### src/rtl/position_pkg.sv
// Shared types and constants for the 3x3 board cursor/commit path.
// Cell index is row*GRID_DIM+col, carried as pos_t on every consumer.
package position_pkg;

  localparam int GRID_DIM  = 3;
  localparam int NUM_CELLS = GRID_DIM * GRID_DIM;

  typedef logic [3:0] pos_t;

  typedef enum logic {
    SELECT = 1'b0,
    HOLD   = 1'b1
  } sel_state_t;

  function automatic pos_t to_index(input logic [1:0] row, input logic [1:0] col);
    return pos_t'(row) * pos_t'(GRID_DIM) + pos_t'(col);
  endfunction

endpackage

### src/rtl/position_selector_if.sv
// Commit handshake bundle: selector drives cursor/pos_out/pos_valid/sel_err,
// the board decoder returns pos_ack; pos_out is stable while pos_valid is high.
interface position_selector_if;
  import position_pkg::*;

  pos_t cursor;
  pos_t pos_out;
  logic pos_valid;
  logic pos_ack;
  logic sel_err;

  modport master (
    output cursor,
    output pos_out,
    output pos_valid,
    output sel_err,
    input  pos_ack
  );

  modport slave (
    input  cursor,
    input  pos_out,
    input  pos_valid,
    input  sel_err,
    output pos_ack
  );

endinterface

### src/rtl/btn_edge.sv
// Rising-edge detector for one clk-synchronous button level; combinational act.
// prev resets to 1 so a button held through reset never yields an action.
module btn_edge (
  input  logic clk,
  input  logic rst,
  input  logic btn,
  output logic act
);

  logic prev_q;

  always_ff @(posedge clk) begin
    if (rst) prev_q <= 1'b1;
    else     prev_q <= btn;
  end

  assign act = btn & ~prev_q;

endmodule

### src/rtl/position_selector.sv
// Cursor selector/committer: one cycle from button edge to registered output; HOLD keeps pos_valid until pos_ack.
// POSITION_WRAP_EN defined: row/col wrap modulo 3; undefined: moves saturate at the board edge.
module position_selector
  import position_pkg::*;
(
  input  logic                 clk,
  input  logic                 rst,
  input  logic                 enable,
  input  logic                 btn_up,
  input  logic                 btn_down,
  input  logic                 btn_left,
  input  logic                 btn_right,
  input  logic                 btn_sel,
  input  logic [NUM_CELLS-1:0] occupied,
  position_selector_if.master  pif
);

  function automatic logic [1:0] step_inc(input logic [1:0] v);
`ifdef POSITION_WRAP_EN
    return (v == 2'd2) ? 2'd0 : v + 2'd1;
`else
    return (v == 2'd2) ? 2'd2 : v + 2'd1;
`endif
  endfunction

  function automatic logic [1:0] step_dec(input logic [1:0] v);
`ifdef POSITION_WRAP_EN
    return (v == 2'd0) ? 2'd2 : v - 2'd1;
`else
    return (v == 2'd0) ? 2'd0 : v - 2'd1;
`endif
  endfunction

  logic act_up, act_down, act_left, act_right, act_sel;

  btn_edge u_edge_up    (.clk(clk), .rst(rst), .btn(btn_up),    .act(act_up));
  btn_edge u_edge_down  (.clk(clk), .rst(rst), .btn(btn_down),  .act(act_down));
  btn_edge u_edge_left  (.clk(clk), .rst(rst), .btn(btn_left),  .act(act_left));
  btn_edge u_edge_right (.clk(clk), .rst(rst), .btn(btn_right), .act(act_right));
  btn_edge u_edge_sel   (.clk(clk), .rst(rst), .btn(btn_sel),   .act(act_sel));

  sel_state_t state_q, state_d;
  logic [1:0] row_q, row_d, col_q, col_d;
  pos_t       pos_q, pos_d;
  logic       vld_q, vld_d;
  logic       err_q, err_d;
  pos_t       cur;

  assign cur = to_index(row_q, col_q);

  always_ff @(posedge clk) begin
    if (rst) begin
      state_q <= SELECT;
      row_q   <= 2'd0;
      col_q   <= 2'd0;
      pos_q   <= '0;
      vld_q   <= 1'b0;
      err_q   <= 1'b0;
    end else begin
      state_q <= state_d;
      row_q   <= row_d;
      col_q   <= col_d;
      pos_q   <= pos_d;
      vld_q   <= vld_d;
      err_q   <= err_d;
    end
  end

  // Priority chain drops lower-priority edges that arrive in the same cycle.
  always_comb begin
    state_d = state_q;
    row_d   = row_q;
    col_d   = col_q;
    pos_d   = pos_q;
    vld_d   = vld_q;
    err_d   = 1'b0;
    case (state_q)
      SELECT: begin
        if (enable) begin
          if (act_sel) begin
            if (occupied[cur]) begin
              err_d = 1'b1;
            end else begin
              pos_d   = cur;
              vld_d   = 1'b1;
              state_d = HOLD;
            end
          end else if (act_up) begin
            row_d = step_dec(row_q);
          end else if (act_down) begin
            row_d = step_inc(row_q);
          end else if (act_left) begin
            col_d = step_dec(col_q);
          end else if (act_right) begin
            col_d = step_inc(col_q);
          end
        end
      end
      HOLD: begin
        if (pif.pos_ack) begin
          vld_d   = 1'b0;
          state_d = SELECT;
        end
      end
      default: begin
        state_d = SELECT;
      end
    endcase
  end

  assign pif.cursor    = cur;
  assign pif.pos_out   = pos_q;
  assign pif.pos_valid = vld_q;
  assign pif.sel_err   = err_q;

endmodule

### src/flat_wrapper.sv
// flat-port wrapper written by rule: the top's interface ports become plain ports
module position_selector_flat import position_pkg::*;
  (clk, rst, enable, btn_up, btn_down, btn_left, btn_right, btn_sel, occupied, pif_cursor, pif_pos_out, pif_pos_valid, pif_sel_err, pif_pos_ack);
  position_selector_if pif_i ();
  input  logic clk;
  input  logic rst;
  input  logic enable;
  input  logic btn_up;
  input  logic btn_down;
  input  logic btn_left;
  input  logic btn_right;
  input  logic btn_sel;
  input  logic [NUM_CELLS-1:0] occupied;
  output wire logic [$bits(pif_i.cursor)-1:0] pif_cursor;
  output wire logic [$bits(pif_i.pos_out)-1:0] pif_pos_out;
  output wire logic [$bits(pif_i.pos_valid)-1:0] pif_pos_valid;
  output wire logic [$bits(pif_i.sel_err)-1:0] pif_sel_err;
  input wire logic [$bits(pif_i.pos_ack)-1:0] pif_pos_ack;
  assign pif_cursor = pif_i.cursor;
  assign pif_pos_out = pif_i.pos_out;
  assign pif_pos_valid = pif_i.pos_valid;
  assign pif_sel_err = pif_i.sel_err;
  assign pif_i.pos_ack = pif_pos_ack;
  position_selector u_core (.clk(clk), .rst(rst), .enable(enable), .btn_up(btn_up), .btn_down(btn_down), .btn_left(btn_left), .btn_right(btn_right), .btn_sel(btn_sel), .occupied(occupied), .pif(pif_i));
endmodule
### config.mk
export PLATFORM = ihp-sg13g2
export DESIGN_NAME = position_selector_flat
export DESIGN_NICKNAME = d
export VERILOG_FILES = /design/src/rtl/position_pkg.sv /design/src/rtl/position_selector_if.sv /design/src/rtl/btn_edge.sv /design/src/rtl/position_selector.sv /design/src/flat_wrapper.sv
export SDC_FILE = /design/constraint.sdc
export NUM_CORES = 1
export LEC_CHECK = 0
export ABC_AREA = 1
export BUFFER_PORTS_ARGS = -buffer_cell sg13g2_buf_2
export CAP_MARGIN = 40
export CORE_UTILIZATION = 30
export CTS_CLUSTER_DIAMETER = 80
export CTS_CLUSTER_SIZE = 7
export DETAILED_ROUTE_END_ITERATION = 12
export GPL_TIMING_DRIVEN = 0
export PLACE_DENSITY = 0.52
export SKIP_LAST_GASP = 1
export SLEW_MARGIN = 20
export SYNTH_ARGS = -nofsm -noshare
export SYNTH_HDL_FRONTEND = slang
export SYNTH_HIERARCHICAL = 1
export SYNTH_SLANG_ARGS = --single-unit
### constraint.sdc
create_clock -name clk -period 1.5 [get_ports clk]
set_clock_uncertainty 0.15 [all_clocks]
set_input_delay 0.075 -clock clk [delete_from_list [all_inputs] [get_ports clk]]
set_output_delay 0.075 -clock clk [all_outputs]
set_load 0.005 [all_outputs]
# [Yosys cells after proc, flatten, opt, wreduce, memory -nomap -nowiden]
# Index checks and enable logic that the tools add are counted.
[op_classes] addsub=5 n_mul=1 n_lt_le_gt_ge=1 eq_ne=6 muxes=21 n_bitwise=16 n_reduce_logical=9
[op_table] cell="two-way mux 2 bit" count=8
[op_table] cell="AND reduction 4 bit" count=3
[op_table] cell="NOT 1 bit" count=11
[op_table] cell="two-way mux 1 bit" count=10
[op_table] cell="!= test 2 bit, second input constant" count=3
[op_table] cell="AND reduction 6 bit" count=1
[op_table] cell="bitwise AND 1 bit" count=5
[op_table] cell="less-than comparator 4 x 5 -> 1 bit, second input constant" count=1
[op_table] cell="adder 2 x 1 -> 2 bit, second input constant" count=2
[op_table] cell="adder 4 x 2 -> 4 bit" count=1
[op_table] cell="binary-select mux 1 bit (select 4 bit)" count=1
[op_table] cell="equality test 2 bit, second input constant" count=2
[op_table] cell="logical NOT 2 bit" count=2
[op_table] cell="multiplier 2 x 2 -> 4 bit, second input constant" count=1
[op_table] cell="case mux 1 bit (2 select lines)" count=2
[op_table] cell="nonzero test 2 bit" count=2
[op_table] cell="OR reduction 4 bit" count=1
[op_table] cell="subtractor 2 x 1 -> 2 bit, second input constant" count=2
[op_table] cell="!= test 2 x 1 -> 1 bit, second input constant" count=1
[word_totals] regBits=16 input_bits=18 output_inout_bits=10 word_cells=70

# [Logic depth before layout (Yosys ltp)]
# Gate-level depths: netlist (run 1).
[logic_depth] ltp_word=8 depth_mapped=16 ltp_nobuf=16

# [Modules after synthesis]
# Netlist (run 1), hierarchy kept.
[modules_own_cells] mod="position_selector" n_inst=1 cells_per_inst=112 area_each_um2=1420.6 seq_area_each_um2=538.9
[modules_own_cells] mod="btn_edge" n_inst=5 cells_per_inst=6 area_each_um2=96.2 seq_area_each_um2=49.0

# [Worst setup path before layout (run 1)]
# OpenSTA, ideal clock, no wires.
[synth_path] path_kind="register -> register" startpoint="reg u_core.row_q[0]" endpoint="reg u_core.pos_q[1] (netlist: u_core/pif.pos_out[1])" setup_time_ns=0.118 arrival_ns=1.138 t_required_ns=1.232 path_slack_ns=0.094 stages_incl_launch_ff=13 path_buffers=0 synth_period_minus_slack_ns=1.406 path_cell_list="dfrbpq_1 nand2_2 nand3_1 nand3_1 nand2_2 nand3_1 nand2_1 nor2b_2 nand2_2 nand2_2 nand2_1 nand2_1 nor2b_1"
[synth_between] elab_chain_cells=6
[synth_lines] element="start: declaration" line="position_selector.sv:43" rtl="logic [1:0] row_q, row_d, col_q, col_d;"
[synth_lines] element="start signal: assignment" line="position_selector.sv:61" rtl="row_q <= row_d;"
[synth_lines] element="multiplier 2 x 2 -> 4 bit *" line="position_pkg.sv:16" rtl="return pos_t'(row) * pos_t'(GRID_DIM) + pos_t'(col);"
[synth_lines] element="adder 4 x 2 -> 4 bit *" line="position_pkg.sv:16"
[synth_lines] element="binary-select mux 1 bit (select 4 bit)" line="position_selector.sv:81" rtl="if (occupied[cur]) begin"
[synth_lines] element="two-way mux 1 bit (implied by the code)" line="position_selector.sv:81"
[synth_lines] element="NOT 1 bit (no source line)"
[synth_lines] element="AND reduction 4 bit (no source line)"
[synth_lines] element="end signal: assignment" line="position_selector.sv:63" rtl="pos_q <= pos_d;"
[synth_lines] element="end: declaration" line="position_selector.sv:44" rtl="pos_t pos_q, pos_d;"
# Every way passes the cells marked *; elsewhere a longest branch is shown, timed or not. The select of a mux whose other input is x is not followed.
# A chain may end at the register's enable or synchronous reset.

# [Final worst setup path (run 1)]
# Ends and elaborated chain as after synthesis.

==> results of run 1 <==
final timing paths:
check,from,to,slack (ps),cells after the start
max reg2reg,u_core/row_q[0],u_core/pif.pos_out[1],-60,11
min reg2reg,u_core/pif.pos_out[2],u_core/pif.pos_out[2],160,2
max,u_core/row_q[0],u_core/pif.pos_out[1],-60,11
min,enable,u_core/state_q,70,5
per-stage QoR:
| stage | worst slack [ps] | setup TNS [ps] |
|---|---|---|
| 3_5_place_dp | -152 | -853 |
| 5_1_grt | -156 | -884 |
| 3_3_place_gp | -108 | -523 |
| 2_1_floorplan | 94.3 | 0 |
| 6_report | -62.9 | -202 |
| 4_1_cts | -38.4 | -96.4 |
tightest hold or removal path, cell delays in order:
cell	delay [ps]
buf_2	60
inv_1	60
nor3_2	70
nand2_2	50
a21oi_1	50
routing by layer:
layer	part of all wire	global-route usage	wire length (microns)	up-vias
Metal4	0.014	0	51	0
Metal1	-	-	-	576
Metal5	0	0	0	-
Metal3	0.45	0.0711	1700	15
Metal2	0.53	0.109	2000	420
power breakdown:
group	internal (mW)	switching (mW)
sequential	0.587	0.00808
combinational	0.0691	0.0762
clock	0.122	0.0963
total	0.778	0.181
cell families (layout without fill, tap and decap cells):
family	Yosys count	in the layout
AOI/OAI and AO/OA	18	18
DFF	16	16
and+or+nand+nor	75	75
other	6	16
buffers and inverters	25	84
xor gates and xnor gates	2	2
what timing repair did:
| action | in CTS | in global routing |
|---|---|---|
| pin swaps | 9 | 3 |
| hold buffers | 8 | 0 |
| endpoints found under the setup margin | 7 | 8 |
| setup buffers | 15 | 3 |
| hold endpoints to repair | 8 | 0 |
| gates resized for setup | 6 | 2 |
flip-flops by register name, summed over array words and instances, names as in the netlist:
name and count:
u_core/pif.pos_out 4, u_core/col_q 2, u_core/row_q 2, u_core/pif.pos_valid 1
u_core/pif.sel_err 1, u_core/state_q 1, u_core/u_edge_down/prev_q 1, u_core/u_edge_left/prev_q 1
u_core/u_edge_right/prev_q 1, u_core/u_edge_sel/prev_q 1, u_core/u_edge_up/prev_q 1
Yosys cell counts:
library cell	count
xnor2_1	1
nand2b_1	4
nor2_1	12
dfrbpq_1	16
a21oi_2	1
nand3_1	11
inv_4	7
a22oi_1	1
tiehi	6
nor2b_2	3
nor3_1	2
nand2_1	17
a21oi_1	10
nand2_2	15
inv_2	6
nor4_1	2
inv_1	12
xor2_1	1
nand3b_1	1
nor3_2	1
nor2_2	5
nor2b_1	2
o21ai_1	6
layout make-up:
| cell class | count | area (sq um) |
|---|---|---|
| multi-input cells | 95 | 904 |
| fillers | 405 | 3410 |
| repair buffers | 54 | 515 |
| inverters | 25 | 185 |
| tie cells | 16 | 116 |
| flip-flops and latches | 16 | 789 |
| clock buffers | 5 | 72.6 |
==> impl_results.md, run 1 <==
- Worst Path Buf+Inv: 1
- Antenna violations before repair: 0
- Number of global-route vias before repair: 1128
- Skew-Pair Late Insertion Delay: between 150 and 200 ps
- Area Overhead vs Synth: 35.8%
- Crit Path Class: flop to flop
- Top cell type's share of synthesized area: 0.412
- DRC viols: 0
- Min Tclk post-route: 1560 ps
- Syn avg cell area: 13.4 sq um
- PwrDens: 371 nW/um^2
- CP Launch Type: flop
- Fin Hold WS: ~66 ps
- Ys Warns: 9
- Fraction of layout cells with a size suffix above 1: 0.370
- Outcome: finished, violations left
- Die X: 115 microns
- Total CTS buffers: 5
- Slew Limit Fails: 0
- Tap Count: 0
- Clock slew at reported path FFs: 40 ps
- Starting Density: 0.318
- Total core area: approximately 6000 sq um
- Fmax: 640 MHz
- Final WL: 3.75 mm
- Synth top area cells: dfrbpq_1, nand2_2, nand2_1
- Die Y: roughly 110 microns
- Fin cells: between 200 and 250
- Most used cell along the critical path: nand3_1
- TritonCTS clock tree: built
- Global-route wire length before repair: 6.29 mm
- Flops & latches, synth: 16
- Compound-Gate Fraction of Synth Area: 0.0897
- Crit path max fanout: 5
- DRT Pass-1 Iters: 4
- Largest family of logic cells by synthesized area: simple AND/OR/NAND/NOR gates
- CP Cell Sequence: nand2_2, nand3_1, nand3_1, buf_1, nand3_1, nand3_1, nand2_1, nand2_2, a21oi_2, nand2_1, nor2b_2
- Nets: about 230
- I/O Buffers: 27
- Fin crit share: 1.04
- Max_cap viols: 0
- Crit end category: flop
- CTS H-tree lvls: 2
- Endpoints failing setup: 5
- Mapped Area: between 1500 and 2000 sq um
- Simple-gate portion of the synthesized area: 0.363
- Leakage: 221 nW
- Site Rows: 20
- Via Count: 1011
- # diodes: 0
- Cells after DPL: 180
- Utilization after layout: 0.431
- Final Hold Fails: 0
- Commonest non-fill, non-tap cell in the layout: buf_2
- Top Family by Delay on Critical Path: simple AND/OR/NAND/NOR gates
- Clock Tree Root: buf_4
- Post-synthesis sequential area ratio: 0.412
- Drt wl/cell: 17.8 microns
- Violated checks: setup timing
- Commonest cells after routing, fill and taps aside: buf_2, buf_1, nand2_2
- Final worst slack: -62.9 ps
- Worst VDD drop: 0.00600 V
- Worst slew pin tran: 330 ps
- Antenna Nets Post-Route: 0
- Library cells used by synthesis: 23
- Gr usage total: 0.0439
- Largest net degree at the start of global routing: 9
- DRT iter0 DRCs: 31
- Io pins: 28
- Cell Area, Placed: roughly 2200 sq um
- Hpwl dp: ~2.8 mm
- Congestion Overflow GR: 0
- Post-route cell area: approximately 2600 sq um
- Synth Instances: 142
- Max-fanout violation count: 0
- CP max stage delay: 230 ps
- Req. time, crit path: 1420 ps
- Post-synthesis mux area share: 0
- Total chip power: 0.959 mW
- XOR/XNOR Fraction of Synth Area: 0.0153
- Die Area: 13100 sq um
- Dominant cell type by area after synthesis: dfrbpq_1
- Final GP Congestion: 0.466
- Crit path DAT: 1480 ps
- Crit-path slowest cell: dfrbpq_2
- RSZ-0062 raised after global routing: true
- CTS Buffer Depth: 2
- Via/cell ratio: 4.79
- CTS Sinks: 16
- Slew margin rel.: 0.868
- Hold Path Class: input pin to flop
(Power assumes the default switching activity.)
==> inputs of run 2 (changes only) <==
- BUFFER_PORTS_ARGS: -buffer_cell sg13g2_buf_2 -> -buffer_cell sg13g2_buf_4
- CORE_UTILIZATION: 30 -> 49
- PLACE_DENSITY: 0.52 -> 0.78
==> impl_results.md, run 2 (synthesized netlist as in run 1, its figures left out) <==
- Outcome: finished, violations left
- Violated checks: setup timing
- Fin crit share: 1.03
- Site Rows: 16
- Tap Count: 0
- Crit path max fanout: 5
- Min-Delay Endpoint: u_core/col_q[1]
- Commonest non-fill, non-tap cell in the layout: buf_4
- R2r setup slk: -50 ps
- CTS Buffer Depth: 2
- Die Y: 97.3 microns
- Slew Limit Fails: 0
- I/O Buffers: 27
- Min Tclk post-route: 1550 ps
- Max_cap viols: 0
- Leakage: 85.0 nW
- Die Area: 9470 sq um
- Antenna violations before repair: 0
- Cell depth of the worst min-delay path: 4
- PwrDens: 339 nW/um^2
- Area Overhead vs Synth: 43.7%
- Final GP Congestion: 0.493
- Crit Path Class: flop to flop
- Hold Path Class: input pin to flop
- Clk pwr share: 0.171
- Cells after DPL: 180
- Req. time, crit path: 1410 ps
- TritonCTS clock tree: built
- Clock slew at reported path FFs: 50 ps
- Fmax: 645 MHz
- Net switching power: 0.186 mW
- Via/cell ratio: just over 5
- Max-fanout violation count: 0
- Io pins: 28
- Number of global-route vias before repair: 1089
- Hpwl dp: around 2.9 mm
- Final Hold Fails: 0
- Worst VDD drop: between 0.003 and 0.004 V
- Congestion Overflow GR: 0
- R2r endpoint: u_core/state_q
- Reg2Reg Depth: 13
- Hold_sp: enable
- Crit end category: flop
- Nets: ~230
- FILL cells: 178
- Final worst slack: -49.8 ps
- DRT Pass-1 Iters: 4
- Final WL: 3.76 mm
- Gr usage total: 0.0627
- Antenna Nets Post-Route: 0
- Endpoints failing setup: 6
- Skew-Pair Late Insertion Delay: 190 ps
- CTS Sinks: 16
- Drt wl/cell: between 15 and 20 microns
- Commonest cells after routing, fill and taps aside: buf_4, buf_1, nand2_2
- Crit path DAT: 1460 ps
- R2R Path Start: u_core/row_q[0]
- Utilization after layout: 0.730
- Starting Density: 0.508
- CP Launch Type: flop
- Max reg flops: 4
- Clock Tree Root: buf_2
- Sw Share: 0.200
- Slew margin rel.: 0.869
- Fin cells: about 210
- DRC viols: 0
- Global-route wire length before repair: ~6.5 mm
- Die X: 97.3 microns
- CTS H-tree lvls: 2
- Fraction of layout cells with a size suffix above 1: 0.382
- Part of the power in registers: 0.640
- DRT iter0 DRCs: 92
- RSZ-0062 raised after global routing: true
- Total core area: 3740 sq um
- Total CTS buffers: 5
- Internal power: 0.742 mW
- Worst slew pin tran: 329 ps
- Setup TNS Final: -198 ps
- Largest net degree at the start of global routing: 9
- # diodes: 0
- Logic pwr share: 0.188
- Via Count: approximately 1100
==> run 2: cell count changes in the layout (fill, tap and decap cells not counted), moves of 2 or more <==
cell | previous run | this run
buf_4 | 5 | 27
a21oi_1 | 10 | 8
buf_2 | 28 | 5
a21oi_2 | 1 | 3
buf_1 | 18 | 20
==> run 2: timing repair <==
item,4_1_cts,5_1_grt
endpoints found under the hold margin,8,0
setup buffers,13,7
hold buffers,7,0
setup endpoints to repair,7,7
pin swaps,5,7
gates resized for setup,4,6
==> run 2: critical path: stages, from the launching register on <==
cell	delay, ps
dfrbpq_2	230
buf_1	90
buf_1	90
a21oi_1	60
nand2b_2	120
nor2b_2	110
nor2_1	60
nand2_1	50
nor2b_2	90
nor2b_2	80
nand2_2	100
nand2_2	50
buf_1	80
a21oi_2	50
==> run 2: power by group through the flow <==
| stage | Combinational (mW) | Sequential [mW] | Clock (mW) |
|---|---|---|---|
| floorplan | 0.0765 | 0.599 | 0 |
| detailed placement | 0.134 | 0.601 | 0 |
| CTS | 0.160 | 0.593 | 0.165 |
| global placement | 0.128 | 0.600 | 0 |
| finish | 0.174 | 0.594 | 0.159 |
| global route | 0.193 | 0.595 | 0.178 |
==> run 2: stage by stage <==
stage / hold slack [ps] / worst slack [ps] / total power, mW / cell area [sq um]
detailed placement: 81.1 / -99.8 / 0.735 / 2370
global placement: 80.8 / -75.4 / 0.728 / 2370
floorplan: -22.3 / 94.3 / 0.675 / 1970
finish: 72.2 / -49.8 / 0.928 / 2730
global route: 76.8 / -181 / 0.966 / 2730
CTS: 56.0 / -13.7 / 0.918 / 2640
==> run 2: how the worst max path moves through the flow <==
stage	startpoint	to	slack, ps	cells after the start
floorplan	u_core/row_q[0]	u_core/pif.pos_out[1]	90	12
global placement	u_core/row_q[0]	u_core/pif.pos_out[3]	-80	11
detailed placement	u_core/row_q[0]	u_core/pif.pos_out[1]	-100	12
CTS	u_core/row_q[0]	u_core/pif.pos_out[3]	-10	13
global route	u_core/row_q[0]	u_core/pif.pos_out[3]	-180	11
finish	u_core/row_q[0]	u_core/state_q	-50	13
==> run 2: routing by layer <==
layer	vias up	share of wire	GRT usage	routed length [microns]
Metal4	0	0.050	0.00159	187
Metal1	582	-	-	-
Metal2	458	0.54	0.174	2010
Metal3	47	0.41	0.0871	1560
Metal5	-	0	0	0
==> run 2: final cells by class <==
type                    instances  area (sq um)  share of cell area
clock buffers                   5          45.4              0.0166
inverters                      25           185              0.0677
multi-input cells              95           920               0.337
flip-flops and latches         16           791               0.290
tie cells                      16           116              0.0425
repair buffers                 55           675               0.247
==> inputs of run 3 (changes only) <==
- CORE_MARGIN: not set -> 20
- RECOVER_POWER: not set -> 25
==> impl_results.md, run 3 (synthesized netlist as in run 1, its figures left out) <==
- Outcome: finished, violations left
- Violated checks: setup timing
- Total CTS buffers: 5
- Site Rows: 15
- Min Tclk post-route: 1560 ps
- Endpoints failing setup: 7
- CP Launch Type: flop
- Fin Hold WS: between 70 and 80 ps
- Req. time, crit path: around 1400 ps
- Hpwl dp: 2.83 mm
- Worst slew pin tran: roughly 330 ps
- DRT iter0 DRCs: 35
- Fraction of layout cells with a size suffix above 1: 0.367
- Crit path DAT: 1480 ps
- Fin cells: roughly 210
- Max reg flops: 4
- Slew margin rel.: 0.867
- Fin crit share: 1.04
- Gr usage total: 0.0526
- CTS Sinks: 16
- Number of global-route vias before repair: 1029
- Global-route wire length before repair: 6.03 mm
- Die Y: 102 microns
- # diodes: 0
- Skew-Pair Late Insertion Delay: around 190 ps
- Max_cap viols: 0
- Final worst slack: -59.8 ps
- Slew Limit Fails: 0
- Setup TNS Final: -215 ps
- Hold Path Class: input pin to flop
- FILL cells: roughly 160
- Final Hold Fails: 0
- Total core area: 3510 sq um
- Congestion Overflow GR: 0
- Nets: 227
- DRC viols: 0
- Antenna violations before repair: 0
- Final GP Congestion: 0.532
- Commonest cells after routing, fill and taps aside: buf_4, nand2_2, nand2_1, tiehi, buf_1
- CTS H-tree lvls: 2
- Io pins: 28
- Clock slew at reported path FFs: 50 ps
- Clock Tree Root: buf_2
- Fmax: 641 MHz
- Crit end category: flop
- Starting Density: 0.542
- Crit path max fanout: 5
- Worst VDD drop: 0.00461 V
- Commonest non-fill, non-tap cell in the layout: buf_4
- Largest net degree at the start of global routing: 9
- Max-fanout violation count: 0
- Leakage: just over 70 nW
- PwrDens: 342 nW/um^2
- Drt wl/cell: 18.4 microns
- Post-route cell area: 2680 sq um
- CTS Buffer Depth: 2
- RSZ-0062 raised after global routing: true
- TritonCTS clock tree: built
- Die X: between 100 and 150 microns
- Via Count: 1059
- I/O Buffers: 27
- Final WL: 3.82 mm
- Cell Area, Placed: 2370 sq um
- Tap Count: 0
- DRT Pass-1 Iters: 4
- Antenna Nets Post-Route: 0
- Die Area: ~10000 sq um
- Cells after DPL: 180
- Crit Path Class: flop to flop
- Area Overhead vs Synth: 41.1%
- Via/cell ratio: 5.12
## run 3: timing repair
action	4_1_cts	5_1_grt
endpoints found under the setup margin	7	7
gates cloned	0	0
setup buffers	6	9
hold endpoints to repair	8	0
hold buffers	7	0
gates resized for setup	3	6
pin swaps	3	5
## run 3: final cells by class
type / instances / area (sq um) / area share
clock buffers: 5 / 45.4 / 0.0169
flip-flops and latches: 16 / 789 / 0.294
tie cells: 16 / 116 / 0.0433
inverters: 25 / 185 / 0.0690
repair buffers: 50 / 630 / 0.235
multi-input cells: 95 / 918 / 0.342
## run 3: final timing paths
kind	end	slack, ps	cells past startpoint	start
worst max-delay path	u_core/pif.pos_out[1]	-60	13	u_core/row_q[0]
worst min-delay path	u_core/col_q[0]	70	4	enable
worst min register to register	u_core/pif.pos_valid	160	2	u_core/pif.pos_valid
worst max register to register	u_core/pif.pos_out[1]	-60	13	u_core/row_q[0]
## run 3: critical path, cell delays in order (launching register included)
cell and delay, ps:
dfrbpq_2 240, inv_4 40, nand2_2 40, nand3_1 130, nand3_1 90, buf_4 120, nand2_2 80, nand2_1 50
nand3_1 80, nand2_1 60, nand2_2 70, a21oi_2 140, nand2_1 80, nor2b_1 80
## run 3: power by group
part	total [mW]	internal, mW	switching, mW
sequential	0.593	0.585	0.00827
clock	0.161	0.0659	0.0955
combinational	0.163	0.0822	0.0812
total	0.918	0.733	0.185
## run 3: metal layers
| layer | routed length, microns | GRT usage |
|---|---|---|
| Metal3 | 1650 | 0.0828 |
| Metal5 | 0 | 0 |
| Metal2 | 2020 | 0.134 |
| Metal4 | 145 | 0 |
## run 3: stage by stage
step	util	power, mW	setup WS [ps]
after floorplan	-	0.675	94.3
after global placement	0.674	0.728	-72.2
after detailed placement	0.676	0.734	-102
after CTS	0.737	0.909	4.16
after global routing	0.764	0.961	-169
final	0.764	0.918	-59.8
